### config.mk
export PLATFORM = ihp-sg13g2
export DESIGN_NAME = integral_mem_arbiter
export DESIGN_NICKNAME = d
export VERILOG_FILES = /design/src/rtl/integral_pkg.sv /design/src/rtl/integral_mem_arbiter_rr_picker.sv /design/src/rtl/integral_mem_arbiter.sv
export SDC_FILE = /design/constraint.sdc
export NUM_CORES = 1
export LEC_CHECK = 0
export BUFFER_PORTS_ARGS = -buffer_cell sg13g2_buf_2
export CAP_MARGIN = 20
export CELL_PAD_IN_SITES_DETAIL_PLACEMENT = 0
export CELL_PAD_IN_SITES_GLOBAL_PLACEMENT = 1
export CORE_MARGIN = 24
export CORE_UTILIZATION = 33
export DETAILED_ROUTE_END_ITERATION = 7
export GPL_TIMING_DRIVEN = 1
export PLACE_DENSITY = 0.72
export SETUP_SLACK_MARGIN = 0.15
export SLEW_MARGIN = 20
export SYNTH_ARGS = -nofsm -noshare
export SYNTH_HDL_FRONTEND = slang
export SYNTH_SLANG_ARGS = --single-unit
### constraint.sdc
create_clock -name clk -period 2.3 [get_ports clk]
set_input_delay 0.345 -clock clk [delete_from_list [all_inputs] [get_ports clk]]
set_output_delay 0.345 -clock clk [all_outputs]
set_load 0.01 [all_outputs]
### src/rtl/integral_pkg.sv
// ============================================================================
// integral_pkg : shared constants and helpers for the integral-image datapath
// Rev 1.0
// ============================================================================
`default_nettype none

package integral_pkg;

    localparam int ADDR_W        = 8;
    localparam int DATA_W        = 8;
    localparam int RD_LAT        = 2;
    localparam int VID_IN_WIDTH  = 320;
    localparam int VID_IN_HEIGHT = 240;

    localparam int REQ_COMPUTE   = 0;
    localparam int REQ_FEATURE   = 1;
    localparam int REQ_HPS       = 2;

    // Explicit wrap so non-power-of-two requester counts never index past n-1.
    function automatic int next_idx(input int cur, input int n);
        return (cur >= n - 1) ? 0 : cur + 1;
    endfunction

endpackage

`default_nettype wire

### src/rtl/integral_mem_arbiter_rr_picker.sv
// ============================================================================
// rr_picker : combinational round-robin winner select starting at ptr
// Rev 1.0
// ============================================================================
`default_nettype none

module rr_picker #(
    parameter int NUM_REQ = 3,
    parameter int PTR_W   = 2
) (
    input  logic [NUM_REQ-1:0] valid,
    input  logic [PTR_W-1:0]   ptr,
    output logic [NUM_REQ-1:0] grant,
    output logic [PTR_W-1:0]   idx,
    output logic               any
);
    import integral_pkg::*;

    always_comb begin : picker_scan
        int j;
        grant = '0;
        idx   = '0;
        any   = 1'b0;
        j     = (int'(ptr) >= NUM_REQ) ? 0 : int'(ptr);
        for (int k = 0; k < NUM_REQ; k++) begin
            if (!any && valid[j]) begin
                grant[j] = 1'b1;
                idx      = PTR_W'(j);
                any      = 1'b1;
            end
            j = next_idx(j, NUM_REQ);
        end
    end

endmodule

`default_nettype wire

### src/rtl/integral_mem_arbiter.sv
// ============================================================================
// integral_mem_arbiter : round-robin/lockable sharing of one integral M10K
// Rev 1.0
// ============================================================================
`default_nettype none

module integral_mem_arbiter #(
    parameter int NUM_REQ = 3,
    parameter int ADDR_W  = integral_pkg::ADDR_W,
    parameter int DATA_W  = integral_pkg::DATA_W,
    parameter int RD_LAT  = integral_pkg::RD_LAT
) (
    input  logic                      clk,
    input  logic                      reset,
    input  logic [NUM_REQ-1:0]        req_valid,
    input  logic [NUM_REQ-1:0]        req_we,
    input  logic [NUM_REQ-1:0]        req_lock,
    input  logic [NUM_REQ*ADDR_W-1:0] req_addr,
    input  logic [NUM_REQ*DATA_W-1:0] req_wdata,
    output logic [NUM_REQ-1:0]        req_grant,
    output logic [NUM_REQ-1:0]        rsp_valid,
    output logic signed [DATA_W-1:0]  rsp_data,
    output logic [ADDR_W-1:0]         mem_read_address,
    output logic [ADDR_W-1:0]         mem_write_address,
    output logic signed [DATA_W-1:0]  mem_write_data,
    output logic                      mem_write,
    input  logic signed [DATA_W-1:0]  mem_read_data
);
    import integral_pkg::*;

    localparam int PTR_W = $clog2(NUM_REQ);

    logic [PTR_W-1:0]         ptr;
    logic [PTR_W-1:0]         owner;
    logic                     owner_set;
    logic [PTR_W-1:0]         start;
    logic                     releasing;
    logic [NUM_REQ-1:0]       eligible;
    logic [NUM_REQ-1:0]       pick;
    logic [PTR_W-1:0]         pick_idx;
    logic                     pick_any;
    logic                     granted;
    logic                     sel_we;
    logic                     sel_lock;
    logic [ADDR_W-1:0]        sel_addr;
    logic signed [DATA_W-1:0] sel_wdata;
    logic [RD_LAT:0]          tag_valid;
    logic [PTR_W-1:0]         tag_id [RD_LAT+1];
    logic signed [DATA_W-1:0] rsp_hold;

    // A live lock narrows eligibility to the owner; a dropped lock hands the
    // scan to the requester after the owner in that same cycle.
    always_comb begin
        eligible  = req_valid;
        start     = ptr;
        releasing = 1'b0;
        if (owner_set) begin
            if (req_lock[owner]) begin
                eligible = req_valid & (NUM_REQ'(1) << owner);
            end else begin
                releasing = 1'b1;
                start     = PTR_W'(next_idx(int'(owner), NUM_REQ));
            end
        end
    end

    rr_picker #(
        .NUM_REQ (NUM_REQ),
        .PTR_W   (PTR_W)
    ) u_picker (
        .valid (eligible),
        .ptr   (start),
        .grant (pick),
        .idx   (pick_idx),
        .any   (pick_any)
    );

    assign granted   = pick_any & reset;
    assign req_grant = granted ? pick : '0;
    assign sel_we    = req_we[pick_idx];
    assign sel_lock  = req_lock[pick_idx];
    assign sel_addr  = req_addr[int'(pick_idx)*ADDR_W +: ADDR_W];
    assign sel_wdata = req_wdata[int'(pick_idx)*DATA_W +: DATA_W];

    // Read data arrives unregistered from the M10K; the tag pipeline only says
    // whose it is.
    assign rsp_valid = tag_valid[RD_LAT] ? (NUM_REQ'(1) << tag_id[RD_LAT]) : '0;
    assign rsp_data  = tag_valid[RD_LAT] ? mem_read_data : rsp_hold;

    always_ff @(posedge clk) begin
        if (!reset) begin
            ptr               <= '0;
            owner             <= '0;
            owner_set         <= 1'b0;
            mem_write         <= 1'b0;
            mem_write_address <= '0;
            mem_write_data    <= '0;
            mem_read_address  <= '0;
            tag_valid         <= '0;
            rsp_hold          <= '0;
            for (int s = 0; s <= RD_LAT; s++) begin
                tag_id[s] <= '0;
            end
        end else begin
            if (releasing) begin
                owner_set <= 1'b0;
                ptr       <= PTR_W'(next_idx(int'(owner), NUM_REQ));
            end
            if (granted) begin
                if (sel_lock) begin
                    owner_set <= 1'b1;
                    owner     <= pick_idx;
                end else begin
                    owner_set <= 1'b0;
                    ptr       <= PTR_W'(next_idx(int'(pick_idx), NUM_REQ));
                end
            end

            mem_write <= granted & sel_we;
            if (granted && sel_we) begin
                mem_write_address <= sel_addr;
                mem_write_data    <= sel_wdata;
            end
            if (granted && !sel_we) begin
                mem_read_address <= sel_addr;
            end

            tag_valid <= {tag_valid[RD_LAT-1:0], granted & ~sel_we};
            tag_id[0] <= pick_idx;
            for (int s = 1; s <= RD_LAT; s++) begin
                tag_id[s] <= tag_id[s-1];
            end
            if (tag_valid[RD_LAT]) begin
                rsp_hold <= mem_read_data;
            end
        end
    end

endmodule

`default_nettype wire

# Word level (Yosys, flattened, before mapping)
# Memory sizes are Yosys's and may differ from the RTL's.
# Cells that the tools add are included.
classes:
  add_sub_neg: 4
  multipliers: 0
  div: 0
  order_cmp: 13
  eq_ne: 0
  n_shift: 4
  muxes: 55
  bitwise: 10
  n_reduce_logical: 12
op_table:
  columns: ["cell", "count"]
  rows:
  - ["32-bit by 1-bit greater-or-equal comparator with 1-bit output, second input constant", 3]
  - ["32-bit by 4-bit less-than comparator with 1-bit output, second input constant", 3]
  - ["32-bit by 2-bit adder with 32-bit output, second input constant", 2]
  - ["32-bit by 3-bit greater-or-equal comparator with 1-bit output, second input constant", 2]
  - ["32-bit 2-to-1 mux", 2]
  - ["24-bit by 6-bit variable part select with 8-bit output", 2]
  - ["2-bit 2-to-1 mux", 14]
  - ["1-bit 2-to-1 mux", 22]
  - ["3-bit 2-to-1 mux", 7]
  - ["1-bit binary-select mux with 2-bit select", 6]
  - ["8-bit 2-to-1 mux", 1]
  - ["1-bit logical AND", 7]
  - ["1-bit demux with 2-bit select", 3]
  - ["2-bit greater-or-equal comparator, second input constant", 3]
  - ["2-bit by 3-bit less-than comparator with 1-bit output, second input constant", 2]
  - ["3-bit OR", 2]
  - ["1-bit by 2-bit left shift with 3-bit output, first input constant", 2]
  - ["2-bit by 1-bit adder with 2-bit output, second input constant", 2]
  - ["1-bit AND", 3]
  - ["3-bit AND", 1]
  - ["1-bit logical NOT", 3]
  - ["1-bit OR", 3]
  - ["2-bit AND reduction", 1]
  - ["2-bit nonzero test", 1]
  - ["1-bit NOT", 1]
word_totals:
  reg_bits: 41
  latchBits: 0
  mem_bits_rw: 6
  rom_bits: 0
  output_inout_bits: 39
  memories: 1
mem_list:
  columns: ["name", "words", "width", "rd", "rd_ports_with_merged_regs", "wr", "line_no", "rtl"]
  rows:
  - ["tag_id", 3, 2, 3, 0, 3, "integral_mem_arbiter.sv:48", "logic [PTR_W-1:0] tag_id [RD_LAT+1];"]

# Depth between registers and ports, before layout
# Gate-level depths: netlist (run 1).
logic_depth:
  depth_word: 20
  depth_mapped: 13
  depth_no_buf: 9

# By module
# Synthesis (run 1) repeated with hierarchy kept, for this count alone.
unflattened:
  cells_unflattened: 286
  hier_area_um2: 5012.8
modules_own_cells:
  columns: ["module", "instances", "cells_each", "area_each_um2"]
  rows:
  - ["integral_mem_arbiter", 1, 271, 4864.0]
  - ["rr_picker", 1, 15, 148.8]

# Worst setup path before layout (run 1)
# OpenSTA, ideal clock, no wires.
synth_path:
  path_type: "input port to flip-flop"
  start: "in req_lock[1]"
  end: "reg mem_read_address[2]"
  setup_time_ns: 0.118
  t_arrival_ns: 1.692
  required_time_ns: 2.182
  slack_ns: 0.490
  stages: 11
  path_buffers: 3
  cell_sequence: "nor2b_1 > a221oi_1 > nor4_1 > a221oi_1 > buf_2 > mux2_1 > mux2_1 > buf_8 > nand2b_1 > buf_8 > mux2_1"
synth_via:
  elab_chain_len: 20
synth_rtl:
  columns: ["element", "line_no", "rtl"]
  rows:
  - ["from (decl)", "integral_mem_arbiter.sv:17", "input logic [NUM_REQ-1:0] req_lock,"]
  - ["1-bit binary-select mux with 2-bit select (*)", "integral_mem_arbiter.sv:58", "if (req_lock[owner]) begin"]
  - ["1-bit 2-to-1 mux (implied by the code) (*)", "integral_mem_arbiter.sv:58", null]
  - ["parallel branches: the longest is 18 deep, another holds 32-bit by 2-bit adder with 32-bit output", null, null]
  - ["to (signal assigned)", "integral_mem_arbiter.sv:125", "mem_read_address <= sel_addr;"]
  - ["to (decl)", "integral_mem_arbiter.sv:23", "output logic [ADDR_W-1:0] mem_read_address,"]
# Mark *: on every way between the ends. The select of a mux whose other input is x is not followed.
# A chain may end at the register's enable or synchronous reset.

# Worst setup path after layout (run 1)
layout_path:
  start: "reg owner[0]"
  end: "out req_grant[2]"
layout_via:
  elab_chain_len: 18
layout_rtl:
  columns: ["element", "line_no", "rtl"]
  rows:
  - ["from (decl)", "integral_mem_arbiter.sv:34", "logic [PTR_W-1:0] owner;"]
  - ["from (signal assigned)", "integral_mem_arbiter.sv:112", "owner <= pick_idx;"]
  - ["parallel branches: the longest is 17 deep, another holds 32-bit by 2-bit adder with 32-bit output", null, null]
  - ["3-bit 2-to-1 mux (*)", "integral_mem_arbiter.sv:79", "assign req_grant = granted ? pick : '0;"]
  - ["to (decl)", "integral_mem_arbiter.sv:20", "output logic [NUM_REQ-1:0] req_grant,"]
# Marked as above.

==> results of run 1 <==
[final timing paths]
| path | from | slack [ns] | end | cells past startpoint |
|---|---|---|---|---|
| worst max-delay path | owner[0] | 0.24 | req_grant[2] | 9 |
| worst min register to register | tag_id[0][3] | 0.26 | tag_id[0][5] | 1 |
| worst min-delay path | tag_id[0][3] | 0.26 | tag_id[0][5] | 1 |
| worst max register to register | owner[0] | 0.26 | mem_read_address[2] | 11 |
[worst register-to-register path, stage by stage, from the launching register on]
cell and delay (ns):
dfrbpq_1 0.24, buf_1 0.15, nor2_1 0.08, a221oi_1 0.23, a221oi_1 0.16, a221oi_1 0.20, buf_1 0.12, mux2_1 0.17
mux2_1 0.15, nand2b_2 0.17, buf_4 0.13, mux2_1 0.13
[routing by layer]
metal / GRT usage, % / part of all wire, % / up-vias
Metal2: 13.5 / 56 / 973
Metal4: 0 / 2.7 / 0
Metal5: 0 / 0 / -
Metal1: - / - / 1272
Metal3: 8.32 / 42 / 39
[per-stage QoR]
stage	instances	area (um^2)	utilization (%)	setup slack, ns
floorplan	321	5200	-	0.490
global placement	433	6150	43.4	0.272
detailed placement	433	6150	43.4	0.192
CTS	443	6280	44.3	0.178
global route	446	6320	44.6	0.0570
finish	446	6320	44.6	0.242
[area by class of cell]
type	instances	area, um^2
Inverter	10	59.9
Multi-Input combinational cell	199	2310
Timing Repair Buffer	133	1170
Sequential cell	47	2300
Clock buffer	9	131
Clock inverter	1	5.44
Fill cell	911	7860
Tie cell	47	341
[state kept, by name, indices dropped and copies added, names as in the netlist]
register,flops
mem_read_address,8
mem_write,1
mem_write_address,8
mem_write_data,8
owner,2
owner_set,1
ptr,2
rsp_hold,8
tag_id,6
tag_valid,3
[cells in the final DEF (no fill, tap or decap), drive strengths merged, types with 3 or more instances in the layout]
| master | instances |
|---|---|
| tiehi | 47 |
| a221oi | 6 |
| mux2 | 54 |
| a21oi | 6 |
| nor2b | 14 |
| and2 | 36 |
| dfrbpq | 47 |
| buf | 142 |
| nand3 | 9 |
| nand2b | 3 |
| inv | 11 |
| nand2 | 14 |
| o21ai | 22 |
| nor2 | 22 |
[cell families (layout without fill, tap and decap cells)]
kind of cell | after synthesis | after routing | share of synthesized area (%)
AO/OA/AOI/OAI | 38 | 38 | 7.98
buffers and inverters | 28 | 153 | 5.22
flip-flops | 47 | 47 | 47.4
multiplexers | 54 | 54 | 20.1
other | 1 | 47 | 0.149
AND/OR/NAND/NOR | 107 | 107 | 19.1
[what timing repair did]
action / 4_1_cts / 5_1_grt
setup buffers: 0 / 3
pin swaps: 0 / 4
resized for setup: 1 / 5
endpoints found under the setup margin: 1 / 14
[report_power, final]
group | internal (mW) | switching, mW
Clock | 0.145 | 0.174
Combinational | 0.230 | 0.204
Sequential | 1.21 | 0.0256
==> results_dict.tcl, run 1 <==
set metrics [dict create \
    post-synth-top-count-cell "mux2_1" \
    critical_path_buf_inv_count 4 \
    yosysSeqAreaShare_pct 47.4 \
    critPathMaxStageDelay_ns 0.24 \
    drt_iter0_markers 106 \
    grt_pass1_wl_mm 16.7 \
    grt_max_degree 9 \
    netlist_area_mm2 0.00486 \
    antenna_found_initial 0 \
    grt_pass1_vias 2408 \
    root_buffer "buf_4" \
    slew_headroom_pct 90.9 \
    rows 31 \
    crit_chain "buf_1 > nor2_1 > a221oi_1 > a221oi_1 > a221oi_1 > buf_2 > buf_2 > nor2_1 > buf_2" \
    track_usage_pct 5.31 \
    yosysTopAreaCell "dfrbpq_1" \
    metal2Wirelength_mm 6.34 \
    p_leak_nw 513 \
    die_height_um 169 \
    yosysUniqueCellTypes 28 \
    cts_made_buffers 9 \
    hold_viol 0 \
    ys_warn_count 2 \
    clk_transition_reported_paths_ns 0.05 \
    io_pins 106 \
    crit_slowest_cell "dfrbpq_1" \
    ant_nets 0 \
    ctsLongestPathBuffers 2 \
    synth_area_leaders "dfrbpq_1 (47%), mux2_1 (20%), and2_1 (6.7%)" \
    tritoncts "built" \
    wl_metal3_mm 4.76 \
    drive_gt1_share_pct 28.3 \
    nNetsFinal 514 \
    finalSetupViolations 0 \
    yosysTopAreaCellShare_pct 47.4 \
    syn_inst 275 \
    vias 2284 \
    dr.pass1.iters 4 \
    finalClockSkew_ns 0.00749 \
    report.final.slew_viol_count 0 \
    tns_ns 0 \
    drv_fanout 0 \
    start_kind "flip-flop" \
    p_per_area_mw_per_mm2 315 \
    wl_mm 11.4 \
    area_growth_pct 29.9 \
    gr-total-overflow 0 \
    metal4WireLength_um 312 \
    drv_cap 0 \
    worstMarginPinSlew_ns 0.227 \
    min_period_ns 2.06 \
    die-area_mm2 0.0287 \
    end_kind "primary output" \
    period_share_pct 89.5 \
    clk-insertion-delay-late_ns 0.23 \
    drc 0 \
    critPathTopFamily "compound AO/OA/AOI/OAI gates" \
    ys_ff_latch 47 \
    gp_congestion 0.547 \
    dp.final_hpwl_mm 9.50 \
    outcome "completed" \
    ir_worst_vdd_mv 4.24 \
    hold_slack_ns 0.264 \
    synthFlopType "dfrbpq_1" \
    required_ns 1.96 \
    ctsHoldBuffers 0 \
    diodes 0 \
    core_area_mm2 0.0142 \
    worstSetupPathType "flip-flop to primary output" \
    clock_sinks 47 \
    synthTopCellsByCount "mux2_1 (54), dfrbpq_1 (47), and2_1 (36)" \
    p_total_mw 1.99 \
    start_util_pct 34.3 \
    hold_path.class "flip-flop to flip-flop" \
    viasPerCell 5.12 \
    syn-mean-instance-area_um2 17.7 \
    h-tree-depth 3 \
    max_freq_mhz 486 \
    nWellTaps 0 \
    crit_fanout 7 \
    rsz0062_at_grt "yes" \
    dieWidth_um 169 \
    io_buffers 105 \
    wl_per_cell_um 25.6 \
    critical_path_arrival_ns 1.71 \
]
Note: power is estimated with default switching activity, not from simulation.
==> run 2: changes to the inputs <==
--- a/config.mk
+++ b/config.mk
@@ -14,6 +14,7 @@
 export DETAILED_ROUTE_END_ITERATION = 7
 export GPL_TIMING_DRIVEN = 1
 export PLACE_DENSITY = 0.72
+export RECOVER_POWER = 50
 export SETUP_SLACK_MARGIN = 0.15
 export SLEW_MARGIN = 20
 export SYNTH_ARGS = -nofsm -noshare
==> results_dict.tcl, run 2 (same netlist as run 1, synthesis figures left out) <==
set metrics [dict create \
    slew_headroom_pct 90.8 \
    final_common_cell "buf_2" \
    clk_transition_reported_paths_ns 0.05 \
    root_buffer "buf_4" \
    grt_use_metal3_pct 8.32 \
    finalClockSkew_ns 0.00782 \
    crit_slowest_cell "dfrbpq_1" \
    h-tree-depth 3 \
    r2r-start "owner[0]" \
    tns_ns 0 \
    outcome "completed" \
    tritoncts "built" \
    min_from "tag_id[0][3]" \
    p_total_mw 1.98 \
    track_usage_pct 5.31 \
    grtUsagemetal4_pct 0 \
    hold_slack_ns 0.264 \
    die-area_mm2 0.0287 \
    hold_viol 0 \
    critPathMaxStageDelay_ns 0.24 \
    crit_chain "buf_1 > nor2_1 > a221oi_1 > a221oi_1 > a221oi_1 > buf_2 > buf_2 > nor2_1 > buf_2" \
    fin_ws_ns 0.238 \
    end_kind "primary output" \
    final_cell_mix "buf_2 (80), mux2_1 (54), buf_1 (52)" \
    utilization_pct 44.2 \
    drc 0 \
    max_freq_mhz 485 \
    io_pins 106 \
    clock_sinks 47 \
    drv_fanout 0 \
    ctsHoldBuffers 0 \
    ir_worst_vdd_mv 4.27 \
    ctsLongestPathBuffers 2 \
    wl_per_cell_um 25.6 \
    drv_cap 0 \
    grt_busiest_layer "Metal2" \
    clk-insertion-delay-late_ns 0.23 \
    nWellTaps 0 \
    post-place-ws_ns 0.192 \
    vias 2295 \
    crit_fanout 7 \
    min_period_ns 2.06 \
    viasPerCell 5.15 \
    worstSetupPathType "flip-flop to primary output" \
    critical_path_arrival_ns 1.72 \
    diodes 0 \
    gp_congestion 0.547 \
    dieWidth_um 169 \
    worstMarginPinSlew_ns 0.232 \
    dr.pass1.iters 4 \
    die_height_um 169 \
    crit_start "owner[0]" \
    nNetsFinal 514 \
    start_util_pct 34.3 \
    rows 31 \
    critical_path_buf_inv_count 4 \
    io_buffers 105 \
    dp.final_hpwl_mm 9.50 \
    p_per_area_mw_per_mm2 316 \
    core_area_mm2 0.0142 \
    rsz0062_at_grt "yes" \
    area_growth_pct 28.8 \
    drive_gt1_share_pct 21.5 \
    grt_pass1_vias 2408 \
    grt_max_degree 9 \
    grt_pass1_wl_mm 16.7 \
    critPathTopFamily "compound AO/OA/AOI/OAI gates" \
    use_metal2_pct 13.5 \
    gr-total-overflow 0 \
    start_kind "flip-flop" \
    report.final.slew_viol_count 0 \
    antenna_found_initial 0 \
    wl_mm 11.4 \
    ant_nets 0 \
    p_leak_nw 512 \
    finalSetupViolations 0 \
    required_ns 1.96 \
    drt_iter0_markers 107 \
    cts_made_buffers 9 \
    hold_path.class "flip-flop to flip-flop" \
    period_share_pct 89.6 \
]
[run 2: changes by cell type in the layout (fill, tap and decap cells not counted)]
cell,change
buf_2,-30
buf_1,+30
[run 2: metal layers]
metal | wire (um) | vias up
Metal1 | - | 1275
Metal2 | 6460 | 992
Metal5 | 0 | -
Metal4 | 170 | 0
Metal3 | 4770 | 28
[run 2: cell type report]
type | instances | area, um^2
Fill cell | 923 | 7910
Timing Repair Buffer | 133 | 1120
Tie cell | 47 | 341
Clock inverter | 1 | 5.44
Clock buffer | 9 | 131
Multi-Input combinational cell | 199 | 2310
Inverter | 10 | 59.9
Sequential cell | 47 | 2300
[run 2: repair_timing]
action / in CTS / in global routing
gates cloned: 0 / 0
gates resized for setup: 1 / 5
endpoints found under the setup margin: 1 / 14
setup buffers: 0 / 3
pin swaps: 0 / 4
[run 2: power by group]
part           internal, mW  switching [mW]
registers              1.21          0.0246
logic                 0.219           0.205
clock network         0.145           0.176
[run 2: worst reg2reg max path, stage delays in order, from the launching register on]
cell and delay (ns):
dfrbpq_1 0.24, buf_1 0.15, nor2_1 0.08, a221oi_1 0.23, a221oi_1 0.15, a221oi_1 0.20
buf_1 0.12, mux2_1 0.16, mux2_1 0.15, nand2b_2 0.17, buf_4 0.13, mux2_1 0.13
[run 2: path summary, 6_finish.rpt]
| check | end | slack [ns] | cells after the start |
|---|---|---|---|
| max reg2reg | mem_read_address[2] | 0.26 | 11 |
| min | tag_id[0][5] | 0.26 | 1 |
| min reg2reg | tag_id[0][5] | 0.26 | 1 |
| max | req_grant[2] | 0.24 | 9 |
[run 2: stage by stage]
step | cells | cell area (um^2)
after CTS | 443 | 6280
final | 446 | 6260
after global routing | 446 | 6260
after detailed placement | 433 | 6150
after floorplan | 321 | 5200
after global placement | 433 | 6150
==> run 3: changes to the inputs <==
--- a/config.mk
+++ b/config.mk
@@ -9,7 +9,7 @@
 export CAP_MARGIN = 20
 export CELL_PAD_IN_SITES_DETAIL_PLACEMENT = 0
 export CELL_PAD_IN_SITES_GLOBAL_PLACEMENT = 1
-export CORE_MARGIN = 24
+export CORE_MARGIN = 20
 export CORE_UTILIZATION = 33
 export DETAILED_ROUTE_END_ITERATION = 7
 export GPL_TIMING_DRIVEN = 1
==> results_dict.tcl, run 3 (same netlist as run 1, synthesis figures left out) <==
set metrics [dict create \
    tritoncts "built" \
    metal4WireLength_um 19 \
    start_kind "flip-flop" \
    dp.final_hpwl_mm 8.78 \
    hold_path.class "flip-flop to flip-flop" \
    antenna_found_initial 0 \
    critPathMaxStageDelay_ns 0.24 \
    critical_path_buf_inv_count 3 \
    drc 0 \
    core_area_mm2 0.0142 \
    rows 31 \
    grt_max_degree 9 \
    p_per_area_mw_per_mm2 316 \
    drv_cap 0 \
    wl_metal3_mm 4.46 \
    ctsLongestPathBuffers 2 \
    dr.pass1.iters 4 \
    rsz0062_at_grt "yes" \
    utilization_pct 44.2 \
    nFillCells 931 \
    r2r_slack_ns 0.24 \
    vias 2254 \
    grt_pass1_wl_mm 16.5 \
    top_layer_used "Metal4" \
    report.final.slew_viol_count 0 \
    worstMarginPinSlew_ns 0.235 \
    nNetsFinal 515 \
    io_pins 106 \
    clock_sinks 47 \
    clk-insertion-delay-late_ns 0.23 \
    finalClockSkew_ns 0.00609 \
    final_cell_mix "buf_2 (82), mux2_1 (54), buf_1 (52)" \
    track_usage_pct 5.63 \
    nWellTaps 0 \
    area_growth_pct 28.7 \
    stdcell_area_mm2 0.00626 \
    gp_congestion 0.545 \
    wl_per_cell_um 23.8 \
    worstSetupPathType "flip-flop to flip-flop" \
    period_share_pct 89.5 \
    crit_chain "buf_1 > nor2_1 > a221oi_1 > a221oi_1 > a221oi_1 > buf_1 > mux2_1 > mux2_1 > nand2b_1 > buf_1 > mux2_1" \
    crit_slowest_cell "dfrbpq_1" \
    gr-total-overflow 0 \
    p_leak_nw 514 \
    ant_nets 0 \
    io_buffers 105 \
    die-area_mm2 0.0260 \
    viasPerCell 5.04 \
    final_common_cell "buf_2" \
    min_period_ns 2.06 \
    drive_gt1_share_pct 21.3 \
    metal2Wirelength_mm 6.18 \
    critical_path_arrival_ns 2.17 \
    drv_fanout 0 \
    p_total_mw 1.98 \
    cts_made_buffers 9 \
    place_area_mm2 0.00615 \
    die_height_um 161 \
    clk_transition_reported_paths_ns 0.05 \
    outcome "completed" \
    h-tree-depth 3 \
    tns_ns 0 \
    required_ns 2.41 \
    root_buffer "buf_4" \
    dieWidth_um 161 \
    slew_headroom_pct 90.6 \
    finalSetupViolations 0 \
    start_util_pct 34.3 \
    drt_iter0_markers 80 \
    crit_fanout 6 \
    diodes 0 \
    grt_pass1_vias 2441 \
    hold_viol 0 \
    wl_mm 10.7 \
    ir_worst_vdd_mv 3.04 \
    critPathTopFamily "compound AO/OA/AOI/OAI gates" \
    max_freq_mhz 486 \
    end_kind "flip-flop" \
]
## run 3: cell count changes in the layout (fill, tap and decap cells not counted), sizes merged
cell  previous run  this run
buf            142       143
## run 3: metal layers
metal   GRT usage [%]  vias to the layer above
Metal1              -                     1272
Metal2           14.8                      974
Metal3           8.51                        8
Metal4              0                        0
Metal5              0                        -
## run 3: worst reg2reg max path, stage delays in order, from the launching register on
cell      delay, ns
dfrbpq_1       0.24
buf_1          0.16
nor2_1         0.08
a221oi_1       0.22
a221oi_1       0.15
a221oi_1       0.20
buf_1          0.12
mux2_1         0.17
mux2_1         0.15
nand2b_1       0.13
buf_1          0.17
mux2_1         0.16
## run 3: stage by stage
| stage | worst slack [ns] | hold slack (ns) | cells |
|---|---|---|---|
| after global placement | 0.202 | 0.251 | 434 |
| after floorplan | 0.490 | 0.249 | 321 |
| final | 0.242 | 0.263 | 447 |
| after CTS | 0.190 | 0.263 | 446 |
| after detailed placement | 0.0723 | 0.251 | 434 |
| after global routing | 0.129 | 0.271 | 447 |
## run 3: final cells by class
type / count / area (um^2) / area share (%)
clock buffers: 9 / 131 / 2.09
inverters: 10 / 59.9 / 0.957
multi-input cells: 199 / 2300 / 36.7
flip-flops and latches: 47 / 2300 / 36.8
repair buffers: 134 / 1120 / 17.9
clock inverters: 1 / 5.44 / 0.0870
tie cells: 47 / 341 / 5.45
## run 3: repair_timing
| item | 4_1_cts | 5_1_grt |
|---|---|---|
| endpoints found under the setup margin | 2 | 13 |
| resized for setup | 2 | 2 |
| setup buffers | 2 | 1 |
| pin swaps | 0 | 1 |
| hold buffers | 0 | 0 |
| cloned | 0 | 0 |
## run 3: final timing paths
kind	from	end	depth (start not counted)
worst max register to register	owner[0]	mem_read_address[1]	11
worst min register to register	tag_valid[1]	tag_valid[2]	1
worst max-delay path	owner[0]	mem_read_address[1]	11
worst min-delay path	tag_valid[1]	tag_valid[2]	1
## run 3: report_power, final
part	total [mW]	internal (mW)	switching [mW]
registers	1.23	1.21	0.0234
clock network	0.327	0.145	0.181
logic	0.418	0.217	0.201
total	1.98	1.57	0.405
